===== config.mk =====
export PLATFORM = ihp-sg13g2
export DESIGN_NAME = ram_prog_loader
export DESIGN_NICKNAME = d
export VERILOG_FILES = /design/src/rtl/ram_prog_loader.sv
export SDC_FILE = /design/constraint.sdc
export NUM_CORES = 1
export LEC_CHECK = 0
export ABC_AREA = 1
export ABC_CLOCK_PERIOD_IN_PS = 1200
export BUFFER_PORTS_ARGS = -buffer_cell sg13g2_buf_2
export CORE_ASPECT_RATIO = 1.1
export CORE_MARGIN = 22
export CORE_UTILIZATION = 40
export CTS_CLUSTER_DIAMETER = 50
export DETAILED_ROUTE_END_ITERATION = 8
export GPL_TIMING_DRIVEN = 1
export PLACE_DENSITY_LB_ADDON = 0.3
export SETUP_SLACK_MARGIN = 0.1
export SLEW_MARGIN = 15
export SYNTH_ARGS = -nofsm -noshare
export SYNTH_HDL_FRONTEND = slang
export SYNTH_SLANG_ARGS = --single-unit

===== constraint.sdc =====
create_clock -name clk -period 1.2 [get_ports clk]
set_clock_uncertainty 0.1 [all_clocks]
set_input_delay 0.24 -clock clk [delete_from_list [all_inputs] [get_ports clk]]
set_output_delay 0.24 -clock clk [all_outputs]
set_load 0.01 [all_outputs]

===== src/rtl/ram_prog_loader.sv =====
// Byte-stream program loader for the CPU's RAM: owns the RAM programming port and holds the CPU in reset while an image streams in.
// Optional trailing checksum byte verification is enabled with `define LOADER_CHECKSUM_EN.
module ram_prog_loader #(
  parameter int ADDR_W  = 4,
  parameter int DATA_W  = 8,
  parameter int N_WORDS = 16
) (
  input  logic              clk,
  input  logic              rst,
  input  logic              load_start,
  input  logic              abort,
  input  logic              byte_valid,
  input  logic [DATA_W-1:0] byte_data,
  output logic              byte_ready,
  output logic [ADDR_W-1:0] ram_addr,
  output logic [DATA_W-1:0] ram_wdata,
  output logic              ram_we,
  output logic              prog_mode,
  output logic              cpu_hold,
  output logic [ADDR_W:0]   words_loaded,
  output logic              done,
  output logic              error
);

`ifdef LOADER_CHECKSUM_EN
  typedef enum logic [2:0] {
    S_IDLE   = 3'd0,
    S_LOAD   = 3'd1,
    S_WRITE  = 3'd2,
    S_CHK    = 3'd3,
    S_FINISH = 3'd4,
    S_DONE   = 3'd5,
    S_ERROR  = 3'd6
  } state_e;
`else
  typedef enum logic [2:0] {
    S_IDLE   = 3'd0,
    S_LOAD   = 3'd1,
    S_WRITE  = 3'd2,
    S_FINISH = 3'd4,
    S_DONE   = 3'd5,
    S_ERROR  = 3'd6
  } state_e;
`endif

  localparam logic [ADDR_W-1:0] LAST_ADDR = ADDR_W'(N_WORDS - 1);

  state_e              state_q, state_d;
  logic                byte_ready_q, byte_ready_d;
  logic [ADDR_W-1:0]   ram_addr_q, ram_addr_d;
  logic [DATA_W-1:0]   ram_wdata_q, ram_wdata_d;
  logic                ram_we_q, ram_we_d;
  logic                prog_mode_q, prog_mode_d;
  logic                cpu_hold_q, cpu_hold_d;
  logic [ADDR_W:0]     words_loaded_q, words_loaded_d;
  logic                done_q, done_d;
  logic                error_q, error_d;
  logic                xfer_s;
`ifdef LOADER_CHECKSUM_EN
  logic [DATA_W-1:0]   checksum_q, checksum_d;
`endif

  assign xfer_s = byte_valid && byte_ready_q;

  // Next-state and next-output logic; outputs are computed for the state being entered.
  always_comb begin
    state_d        = state_q;
    byte_ready_d   = byte_ready_q;
    ram_addr_d     = ram_addr_q;
    ram_wdata_d    = ram_wdata_q;
    ram_we_d       = 1'b0;
    prog_mode_d    = prog_mode_q;
    cpu_hold_d     = cpu_hold_q;
    words_loaded_d = words_loaded_q;
    done_d         = done_q;
    error_d        = error_q;
`ifdef LOADER_CHECKSUM_EN
    checksum_d     = checksum_q;
`endif
    case (state_q)
      S_IDLE, S_DONE, S_ERROR: begin
        if (load_start) begin
          state_d        = S_LOAD;
          byte_ready_d   = 1'b1;
          ram_addr_d     = {ADDR_W{1'b0}};
          prog_mode_d    = 1'b1;
          cpu_hold_d     = 1'b1;
          words_loaded_d = {(ADDR_W+1){1'b0}};
          done_d         = 1'b0;
          error_d        = 1'b0;
`ifdef LOADER_CHECKSUM_EN
          checksum_d     = {DATA_W{1'b0}};
`endif
        end else begin
          state_d = state_q;
        end
      end
      S_LOAD: begin
        if (abort) begin
          state_d      = S_ERROR;
          byte_ready_d = 1'b0;
          prog_mode_d  = 1'b0;
          cpu_hold_d   = 1'b1;
          error_d      = 1'b1;
        end else if (xfer_s) begin
          state_d      = S_WRITE;
          byte_ready_d = 1'b0;
          ram_wdata_d  = byte_data;
          ram_we_d     = 1'b1;
`ifdef LOADER_CHECKSUM_EN
          checksum_d   = checksum_q + byte_data;
`endif
        end else begin
          state_d = S_LOAD;
        end
      end
      S_WRITE: begin
        // The strobe for this byte is already on the port, so it counts even if abort arrives now.
        words_loaded_d = words_loaded_q + {{ADDR_W{1'b0}}, 1'b1};
        if (abort) begin
          state_d      = S_ERROR;
          byte_ready_d = 1'b0;
          prog_mode_d  = 1'b0;
          cpu_hold_d   = 1'b1;
          error_d      = 1'b1;
        end else if (ram_addr_q == LAST_ADDR) begin
`ifdef LOADER_CHECKSUM_EN
          state_d      = S_CHK;
          byte_ready_d = 1'b1;
`else
          state_d      = S_FINISH;
          byte_ready_d = 1'b0;
          prog_mode_d  = 1'b0;
          cpu_hold_d   = 1'b1;
`endif
        end else begin
          state_d      = S_LOAD;
          byte_ready_d = 1'b1;
          ram_addr_d   = ram_addr_q + {{(ADDR_W-1){1'b0}}, 1'b1};
        end
      end
`ifdef LOADER_CHECKSUM_EN
      S_CHK: begin
        if (abort || (xfer_s && ((checksum_q + byte_data) != {DATA_W{1'b0}}))) begin
          state_d      = S_ERROR;
          byte_ready_d = 1'b0;
          prog_mode_d  = 1'b0;
          cpu_hold_d   = 1'b1;
          error_d      = 1'b1;
        end else if (xfer_s) begin
          state_d      = S_FINISH;
          byte_ready_d = 1'b0;
          prog_mode_d  = 1'b0;
          cpu_hold_d   = 1'b1;
        end else begin
          state_d = S_CHK;
        end
      end
`endif
      S_FINISH: begin
        // RAM was released a cycle earlier, so the CPU leaves reset onto a stable image.
        state_d     = S_DONE;
        cpu_hold_d  = 1'b0;
        done_d      = 1'b1;
      end
      default: begin
        state_d        = S_IDLE;
        byte_ready_d   = 1'b0;
        ram_addr_d     = {ADDR_W{1'b0}};
        ram_wdata_d    = {DATA_W{1'b0}};
        prog_mode_d    = 1'b0;
        cpu_hold_d     = 1'b0;
        words_loaded_d = {(ADDR_W+1){1'b0}};
        done_d         = 1'b0;
        error_d        = 1'b0;
      end
    endcase
  end

  // State and output registers.
  always_ff @(posedge clk or posedge rst) begin
    if (rst) begin
      state_q        <= S_IDLE;
      byte_ready_q   <= 1'b0;
      ram_addr_q     <= {ADDR_W{1'b0}};
      ram_wdata_q    <= {DATA_W{1'b0}};
      ram_we_q       <= 1'b0;
      prog_mode_q    <= 1'b0;
      cpu_hold_q     <= 1'b0;
      words_loaded_q <= {(ADDR_W+1){1'b0}};
      done_q         <= 1'b0;
      error_q        <= 1'b0;
`ifdef LOADER_CHECKSUM_EN
      checksum_q     <= {DATA_W{1'b0}};
`endif
    end else begin
      state_q        <= state_d;
      byte_ready_q   <= byte_ready_d;
      ram_addr_q     <= ram_addr_d;
      ram_wdata_q    <= ram_wdata_d;
      ram_we_q       <= ram_we_d;
      prog_mode_q    <= prog_mode_d;
      cpu_hold_q     <= cpu_hold_d;
      words_loaded_q <= words_loaded_d;
      done_q         <= done_d;
      error_q        <= error_d;
`ifdef LOADER_CHECKSUM_EN
      checksum_q     <= checksum_d;
`endif
    end
  end

  assign byte_ready   = byte_ready_q;
  assign ram_addr     = ram_addr_q;
  assign ram_wdata    = ram_wdata_q;
  assign ram_we       = ram_we_q;
  assign prog_mode    = prog_mode_q;
  assign cpu_hold     = cpu_hold_q;
  assign words_loaded = words_loaded_q;
  assign done         = done_q;
  assign error        = error_q;

endmodule


==> run summary, run 1 <==
GR Metal3 Demand/Resource -> 6.378%
Period minus WS final -> 1.125 ns
global routing's busiest layer -> Metal2
GRT Total Usage -> 4.713%
GR Overflow Total -> 0
unrepaired setup endpoints after global routing -> yes
final setup violation count -> 0
Hold Crit Class -> primary input to flop
core area -> 5479 µm²
Detailed Routing Iterations Pass 1 -> 4
row count -> 20
unique cell type count in the Yosys netlist -> 22
PortBufs -> 35
Max VDD drop -> 11,930 µV
Post-Syn Area -> 2319 µm²
drt total wl -> 4820 µm
Detail Route Antenna Nets -> 0
number of buffers and inverters on the critical path -> 2
Synth Area per Inst -> 15.26 µm²
Worst-Margin Slew -> 0.2340 ns
max incr delay on CP -> 0.23 ns
most used cell, CP -> nor2_1
initial core utilization -> 42.32%
Critical Path Source Type -> flop
Finished Layout Cells -> 224
Worst slew margin -> 90.67%
crit path capture type -> flop
Hold Vio Cnt, Final -> 0
residual DRC count -> 0
Clock Tree Root -> buf_4
GP Congestion -> 0.5270
first-pass GRT wire length -> 7502 µm
TritonCTS clock tree -> done
CP top delay family -> simple AND/OR/NAND/NOR gates
n_diodes -> 0
R2R Setup Slk -> 0.07 ns
Mapped Cells -> 152
commonest non-fill, non-tap cell in the layout -> buf_2
fmax -> 888.6 MHz
Slew Viols, Final -> 0
WL/cell -> 21.52 µm
Crit Path Max Fanout -> 4
Cell Pwr Density -> 1100 nW/µm²
max-cap violation count -> 0
final period utilization -> 93.78%
IO Pins -> 36
TritonCTS Sinks -> 26
largest net degree at the start of global routing -> 9
clk buf depth -> 2
antenna violations before repair -> 0
vias per inst -> 5.326
Vert. Die Dim -> 123.9 µm
max-fanout violation count -> 0
register area share after synthesis -> 54.93%
DRT iter0 DRCs -> 84
Slowest-stage cell, CP -> dfrbpq_2
Nets -> 237
# Taps -> 0
Clk pin slew, worst setup/hold paths -> 0.05 ns
CP Data Arrival Time -> 1.11 ns
worst-path cell chain -> buf_8, inv_4, nor3_2, nand2_2, o21ai_1, nor2_1, nor2_1, nor2_1
Req. time, crit path -> 1.18 ns
GRT Metal4 Usage -> 0%
cell count after placement -> 202
area delta synth->final -> 30.91%
clock latency on the worst-skew pair -> 0.19 ns
Setup TNS Final -> 0 ns
critical path class -> flop to flop
DR vias -> 1,193
Die ar. -> 14,440 µm²
H-tree depth -> 2
number of CTS-inserted buffers -> 5
Metal2 Use GR -> 13.40%
number of global-route vias before repair -> 1,175
post-synthesis net count -> 165
die span in x -> 116.6 µm
Warnings, synthesis -> 1
dpl hpwl -> 3752 µm
Yosys reg bits -> 26
share of cells above drive strength 1 -> 31.25%
outcome -> finished clean
commonest non-fill, non-tap cells in the layout -> buf_2, nand2_1, dfrbpq_1
Leak -> 0.1664 µW
[flip-flops by register name, summed over array words and instances (netlist names)]
register      cells
done              1
byte_ready        1
ram_addr          4
words_loaded      5
prog_mode         1
ram_wdata         8
error             1
ram_we            1
cpu_hold          1
state_q           3
[Yosys cell counts, drive strengths merged]
library cell	count	share of area, %
nand2	34	11
dfrbpq	26	55
inv	22	5.3
o21ai	19	7.4
nand3	14	5.5
nor2	14	4.5
nor3	6	3.0
a21oi	4	1.8
nor2b	3	1.3
xnor2	3	1.9
buf	2	0.78
a21o	1	0.55
and2	1	0.39
nand2b	1	0.39
nand3b	1	0.55
or2	1	0.39
[worst reg2reg max path: stages (launching register included)]
cell	delay, ns
dfrbpq_2	0.23
buf_8	0.09
inv_4	0.03
nor3_2	0.13
nand2_2	0.08
o21ai_1	0.16
nor2_1	0.09
nor2_1	0.07
nor2_1	0.04
[area by class of cell]
cell class                 instances  area, µm²
clock inverter                     2      10.89
inverter                          22      128.8
timing repair buffer              67      616.9
sequential                        26       1277
fill                             322       2444
multi-input combinational        102      929.0
clock buffer                       5      72.58
[metrics by stage]
stage	utilization, %	setup slack, ns	hold WS (ns)	instance area [µm²]	power [µW]
global placement	50.46	0.08194	0.1777	2765	2751
global route	55.40	0.02025	0.09041	3035	3545
floorplan	-	0.1724	0.1912	2319	2328
CTS	53.48	0.1003	0.1047	2930	3246
finish	55.40	0.07461	0.09886	3035	3338
detailed placement	50.46	0.03262	0.1845	2765	2783
[logic make-up after synthesis]
group                     Yosys count  share of synthesized area (%)
xor gates and xnor gates            3                          1.878
AOI/OAI and AO/OA                  24                          9.781
and+or+nand+nor                    75                          27.31
buffers and inverters              24                          6.103
DFF                                26                          54.93
[per-layer routing]
metal / wire length, µm / vias up
Metal5: 0 / -
Metal4: 68 / 0
Metal3: 1892 / 17
Metal2: 2859 / 526
Metal1: - / 650
[what timing repair did]
item,in CTS,in global routing
endpoints found under the setup margin,14,23
hold buffers,0,0
setup buffers,7,8
gates resized for setup,5,13
cloned,0,0
pin swaps,5,13
[power by group]
part           internal, µW  switching (µW)
Sequential             1560             108
Combinational           613             708
Clock                   159             186
[worst paths after layout]
check,from,to,cells past startpoint
setup / recovery,state_q[0],byte_ready,8
hold / removal,byte_valid,ram_we,3
setup reg to reg,state_q[0],byte_ready,8
hold reg to reg,error,error,2
max in group asynchronous,rst,ram_addr[2],3
min in group asynchronous,rst,words_loaded[2],2
Note: power is estimated with default switching activity, not from simulation.
==> inputs of run 2 (changes only) <==
--- a/config.mk
+++ b/config.mk
@@ -8,6 +8,8 @@
 export ABC_AREA = 1
 export ABC_CLOCK_PERIOD_IN_PS = 1200
 export BUFFER_PORTS_ARGS = -buffer_cell sg13g2_buf_2
+export CELL_PAD_IN_SITES_DETAIL_PLACEMENT = 1
+export CELL_PAD_IN_SITES_GLOBAL_PLACEMENT = 1
 export CORE_ASPECT_RATIO = 1.1
 export CORE_MARGIN = 22
 export CORE_UTILIZATION = 40
==> run 2 against run 1 <==
The run now ends with setup timing unresolved; largest power group unchanged; sequential share of layout area decreased by 1.4 points; global-route usage grew 0.38 points; first-iteration DRC count decreased by 14%; cell count increased by 1.3%; design area rose by 3.9%.
==> run summary, run 2 (same netlist as run 1, synthesis figures left out) <==
final period utilization -> 100.1% (was 93.78%)
number of CTS-inserted buffers -> 5 (unchanged)
Clock Tree Root -> buf_4 (unchanged)
CP top delay family -> buffers and inverters (was simple AND/OR/NAND/NOR gates)
Nets -> 240 (was 237)
Crit Path Max Fanout -> 6 (was 4)
Detailed Routing Iterations Pass 1 -> 4 (unchanged)
IO Pins -> 36 (unchanged)
DRT iter0 DRCs -> 72 (was 84)
worst slack after detailed placement -> 0.01960 ns (was 0.03262 ns)
GRT Total Usage -> 5.093% (was 4.713%)
R2R Path End -> state_q[0] (was byte_ready)
area delta synth->final -> 35.99% (was 30.91%)
DR vias -> 1,268 (was 1,193)
Req. time, crit path -> 1.18 ns (about the same)
Max VDD drop -> 15,240 µV (was 11,930 µV)
PortBufs -> 35 (unchanged)
GP Congestion -> 0.4923 (was 0.5270)
worst hold stages -> 3 (unchanged)
Period minus WS final -> 1.201 ns (was 1.125 ns)
CP Data Arrival Time -> 1.18 ns (was 1.11 ns)
Hold Crit Class -> primary input to flop (unchanged)
overall power -> 3545 µW (was 3338 µW)
unrepaired setup endpoints after global routing -> yes (unchanged)
WL/cell -> 24.15 µm (was 21.52 µm)
R2R cell count -> 7 (was 8)
share of cells above drive strength 1 -> 37.00% (was 31.25%)
Layout fillers -> 403 (was 322)
dpl hpwl -> 4001 µm (was 3752 µm)
H-tree depth -> 2 (unchanged)
Leak -> 0.1358 µW (was 0.1664 µW)
Vert. Die Dim -> 123.9 µm (unchanged)
fin worst setup slack -> -0.0009905 ns (was 0.07461 ns)
Critical Path Source Type -> flop (unchanged)
# Taps -> 0 (unchanged)
first-pass GRT wire length -> 8128 µm (was 7502 µm)
worst-path cell chain -> xnor2_1, buf_1, buf_1, buf_2, o21ai_1, nor3_2, a21oi_1 (was buf_8, inv_4, nor3_2, nand2_2, o21ai_1, nor2_1, nor2_1, nor2_1)
Pint -> 2432 µW (was 2335 µW)
Worst R2R Start -> state_q[1] (was state_q[0])
P_sw -> 1113 µW (was 1003 µW)
commonest non-fill, non-tap cell in the layout -> buf_2 (unchanged)
residual DRC count -> 0 (unchanged)
Detail Route Antenna Nets -> 0 (unchanged)
max incr delay on CP -> 0.23 ns (about the same)
Cell Pwr Density -> 1124 nW/µm² (was 1100 nW/µm²)
clock latency on the worst-skew pair -> 0.19 ns (about the same)
register share of total power -> 47.5% (was 50.1%)
outcome -> finished, violations left (was finished clean)
TritonCTS clock tree -> done (unchanged)
Levels on crit path -> 7 (was 8)
Slowest-stage cell, CP -> dfrbpq_2 (unchanged)
Worst Setup SP -> state_q[1] (was state_q[0])
sequential cell area -> 1283 µm² (was 1277 µm²)
initial core utilization -> 42.32% (unchanged)
critical path class -> flop to flop (unchanged)
Hold Vio Cnt, Final -> 0 (unchanged)
Worst slew margin -> 90.73% (was 90.67%)
clk buf depth -> 2 (unchanged)
failing checks -> setup timing
antenna violations before repair -> 0 (unchanged)
placed cell areas -> 2743 µm² (was 2765 µm²)
n_diodes -> 0 (unchanged)
most used cell, CP -> buf_1 (was nor2_1)
end point of the critical path -> state_q[0] (was byte_ready)
GR Overflow Total -> 0 (unchanged)
row count -> 20 (unchanged)
R2R Setup Slk -> -0.001 ns (was 0.07 ns)
max-fanout violation count -> 0 (unchanged)
hold_buf cts -> 0 (unchanged)
Clk pin slew, worst setup/hold paths -> 0.05 ns (about the same)
number of global-route vias before repair -> 1,240 (was 1,175)
vias per inst -> 5.586 (was 5.326)
drt total wl -> 5483 µm (was 4820 µm)
max reg flops -> 8 (unchanged)
largest net degree at the start of global routing -> 9 (unchanged)
max-cap violation count -> 0 (unchanged)
clock share of power -> 9.7% (was 10.4%)
TritonCTS Sinks -> 26 (unchanged)
design area -> 3153 µm² (was 3035 µm²)
core area -> 5479 µm² (unchanged)
Slew Viols, Final -> 0 (unchanged)
Comb pwr share -> 42.8% (was 39.6%)
crit path capture type -> flop (unchanged)
Die ar. -> 14,440 µm² (unchanged)
Multi-input gate area -> 965.3 µm² (was 929.0 µm²)
commonest non-fill, non-tap cells in the layout -> buf_2, buf_1, inv_1, dfrbpq_1, o21ai_1 (was buf_2, nand2_1, dfrbpq_1)
final setup violation count -> 1 (was 0)
number of buffers and inverters on the critical path -> 3 (was 2)
Sw Share -> 31.40% (was 30.05%)
fmax -> 832.6 MHz (was 888.6 MHz)
die span in x -> 116.6 µm (unchanged)
Worst-Margin Slew -> 0.2325 ns (was 0.2340 ns)
-- run 2: how the worst min path moves through the flow --
stage	to	slack (ns)	from
2_1_floorplan	error	0.19	error
3_3_place_gp	cpu_hold	0.18	cpu_hold
3_5_place_dp	error	0.18	error
4_1_cts	ram_we	0.11	byte_valid
5_1_grt	ram_wdata[4]	0.10	byte_data[4]
6_report	ram_wdata[4]	0.12	byte_data[4]
-- run 2: layer usage --
| metal | wire (µm) | track usage, % | part of all wire (%) | up-vias |
|---|---|---|---|---|
| Metal1 | - | - | - | 663 |
| Metal2 | 3276 | 14.25 | 60 | 587 |
| Metal3 | 2035 | 7.063 | 37 | 18 |
| Metal4 | 170 | 0 | 3.1 | 0 |
| Metal5 | 0 | 0 | 0 | - |
-- run 2: repair_timing --
action,CTS,global route
setup buffers,12,7
resized for setup,11,29
endpoints found under the setup margin,16,25
pin swaps,9,17
-- run 2: through the flow --
step	TNS (ns)	hold slack [ns]	instances	util (%)
floorplan	0	0.1912	152	-
global placement	0	0.1802	201	50.07
detailed placement	0	0.1777	201	50.07
CTS	0	0.1058	220	54.37
global route	-0.3316	0.1028	227	57.55
finish	-0.0009905	0.1159	227	57.55
-- run 2: area by class of cell --
cell class	instances	share of cell area, %
Clock buffer	5	2.301
Clock inverter	2	0.3452
Inverter	22	4.661
Multi-Input combinational cell	102	30.61
Sequential cell	26	40.68
Timing Repair Buffer	70	21.40
-- run 2: power groups by stage --
stage	sequential, µW	combinational, µW	clock, µW
global route	1710	1670	390
finish	1680	1520	345
CTS	1670	1310	357
global placement	1670	1060	0
detailed placement	1680	1100	0
floorplan	1730	600	0
-- run 2: worst min-delay path: stages --
cell,delay (ns)
buf_2,0.06
nand3_1,0.04
o21ai_1,0.04
==> inputs of run 3 (changes only) <==
--- a/config.mk
+++ b/config.mk
@@ -17,6 +17,8 @@
 export DETAILED_ROUTE_END_ITERATION = 8
 export GPL_TIMING_DRIVEN = 1
 export PLACE_DENSITY_LB_ADDON = 0.3
+export RECOVER_POWER = 50
+export REMOVE_ABC_BUFFERS = 1
 export SETUP_SLACK_MARGIN = 0.1
 export SLEW_MARGIN = 15
 export SYNTH_ARGS = -nofsm -noshare
==> run 3 against run 2 <==
Sequential power hardly changed; global-route usage is 0.43 points higher; first-iteration DRC count is 39% lower; highest routed layer unchanged; hold slack worse by 0.0094 ns; the flow now finishes without violations; critical endpoint is now words_loaded[4]; sequential cell count stayed put; core utilization is 0.36 points higher; count of clock-buffer cells in the layout stayed put; largest cell class unchanged; worst setup slack better by 0.013 ns; critical path type unchanged; power is 0.85% higher.
==> run summary, run 3 (same netlist as run 1, synthesis figures left out) <==
area delta synth->final -> 36.85% (was 35.99%)
# Taps -> 0 (unchanged)
Hold Crit Class -> primary input to flop (unchanged)
Req. time, crit path -> 1.16 ns (was 1.18 ns)
Crit Path Max Fanout -> 5 (was 6)
Detail Route Antenna Nets -> 0 (unchanged)
Nets -> 248 (was 240)
Hold Vio Cnt, Final -> 0 (unchanged)
Worst Hold Slack -> 0.1065 ns (was 0.1159 ns)
Leak -> 0.1347 µW (was 0.1358 µW)
vias per inst -> 5.460 (was 5.586)
largest net degree at the start of global routing -> 9 (unchanged)
GRT Total Usage -> 5.521% (was 5.093%)
initial core utilization -> 42.32% (unchanged)
R2R Setup Slk -> 0.01 ns (was -0.001 ns)
Comb pwr share -> 42.9% (was 42.8%)
IO Pins -> 36 (unchanged)
fin worst setup slack -> 0.01209 ns (was -0.0009905 ns)
Vert. Die Dim -> 123.9 µm (unchanged)
unrepaired setup endpoints after global routing -> yes (unchanged)
Slew Viols, Final -> 0 (unchanged)
CP Data Arrival Time -> 1.15 ns (was 1.18 ns)
Clk pin slew, worst setup/hold paths -> 0.05 ns (about the same)
Sw Share -> 32.48% (was 31.40%)
Critical Path Source Type -> flop (unchanged)
first-pass GRT wire length -> 8784 µm (was 8128 µm)
P_sw -> 1161 µW (was 1113 µW)
Pint -> 2414 µW (was 2432 µW)
drt total wl -> 6182 µm (was 5483 µm)
TritonCTS Sinks -> 26 (unchanged)
clk buf depth -> 2 (unchanged)
H-tree depth -> 2 (unchanged)
fmax -> 841.8 MHz (was 832.6 MHz)
GR Overflow Total -> 0 (unchanged)
Worst slew margin -> 89.43% (was 90.73%)
commonest non-fill, non-tap cells in the layout -> buf_1, buf_2, dfrbpq_1 (was buf_2, buf_1, inv_1, dfrbpq_1, o21ai_1)
Clock Tree Root -> buf_4 (unchanged)
placed cell areas -> 2752 µm² (was 2743 µm²)
number of CTS-inserted buffers -> 5 (unchanged)
outcome -> finished clean (was finished, violations left)
clock share of power -> 9.9% (was 9.7%)
final setup violation count -> 0 (was 1)
Cell Pwr Density -> 1127 nW/µm² (was 1124 nW/µm²)
number of global-route vias before repair -> 1,308 (was 1,240)
dpl hpwl -> 4350 µm (was 4001 µm)
antenna violations before repair -> 0 (unchanged)
critical path class -> flop to flop (unchanged)
share of cells above drive strength 1 -> 32.34% (was 37.00%)
DR vias -> 1,283 (was 1,268)
n_diodes -> 0 (unchanged)
worst slack after detailed placement -> 0.03138 ns (was 0.01960 ns)
Period minus WS final -> 1.188 ns (was 1.201 ns)
PortBufs -> 35 (unchanged)
max-cap violation count -> 0 (unchanged)
max-fanout violation count -> 0 (unchanged)
residual DRC count -> 0 (unchanged)
die span in x -> 116.6 µm (unchanged)
Detailed Routing Iterations Pass 1 -> 4 (unchanged)
Multi-input gate area -> 967.1 µm² (was 965.3 µm²)
Layout fillers -> 403 (unchanged)
design area -> 3173 µm² (was 3153 µm²)
commonest non-fill, non-tap cell in the layout -> buf_1 (was buf_2)
Max VDD drop -> 5664 µV (was 15,240 µV)
max reg flops -> 8 (unchanged)
row count -> 20 (unchanged)
clock latency on the worst-skew pair -> 0.20 ns (was 0.19 ns)
TritonCTS clock tree -> done (unchanged)
Worst-Margin Slew -> 0.2652 ns (was 0.2325 ns)
Die ar. -> 14,440 µm² (unchanged)
hold_buf cts -> 0 (unchanged)
final period utilization -> 98.99% (was 100.1%)
WL/cell -> 26.31 µm (was 24.15 µm)
sequential cell area -> 1281 µm² (was 1283 µm²)
GP Congestion -> 0.5351 (was 0.4923)
register share of total power -> 47.2% (was 47.5%)
core area -> 5479 µm² (unchanged)
DRT iter0 DRCs -> 44 (was 72)
crit path capture type -> flop (unchanged)
## run 3: critical path, cell delays in order (launching register included)
cell and delay (ns):
dfrbpq_2 0.22, buf_8 0.09, inv_8 0.02, nor3_2 0.16, buf_1 0.13, nor2b_2 0.05
nand2_2 0.06, buf_2 0.10, nand2_2 0.05, o21ai_1 0.06
## run 3: power groups by stage
| stage | Clock (µW) | Combinational [µW] | Sequential [µW] |
|---|---|---|---|
| finish | 354 | 1530 | 1690 |
| detailed placement | 0 | 1120 | 1690 |
| global placement | 0 | 1060 | 1670 |
| floorplan | 0 | 582 | 1730 |
| global route | 388 | 1690 | 1710 |
| CTS | 360 | 1300 | 1680 |
## run 3: layout make-up
type / count / share of cell area, %
Sequential cell: 26 / 40.37
Multi-Input combinational cell: 102 / 30.47
Timing Repair Buffer: 78 / 22.24
Inverter: 22 / 4.288
Clock buffer: 5 / 2.287
Clock inverter: 2 / 0.3431
## run 3: final timing paths
check                                  start              end  depth (start not counted)
worst max-delay path              state_q[0]  words_loaded[4]                          9
worst min-delay path            byte_data[5]     ram_wdata[5]                          3
worst max register to register    state_q[0]  words_loaded[4]                          9
worst min register to register  ram_wdata[0]     ram_wdata[0]                          2
max in group asynchronous                rst      ram_addr[0]                          3
min in group asynchronous                rst     ram_wdata[1]                          2
## run 3: layer usage
layer / routed length, µm / global-route usage [%] / up-vias
Metal4: 101 / 0 / 0
Metal1: - / - / 674
Metal5: 0 / 0 / -
Metal2: 3785 / 15.50 / 592
Metal3: 2295 / 7.625 / 17
## run 3: what timing repair did
item,4_1_cts,5_1_grt
cloned,0,0
setup endpoints to repair,18,26
pin swaps,9,9
setup buffers,10,15
gates resized for setup,15,24
## run 3: per-stage QoR
step           utilization, %   TNS, ns  total power, µW  instances
3_3_place_gp            50.23         0             2726        203
3_5_place_dp            50.23         0             2800        203
4_1_cts                 54.44         0             3334        220
5_1_grt                 57.91  -0.05387             3781        235
2_1_floorplan               -         0             2310        150
6_report                57.91         0             3575        235
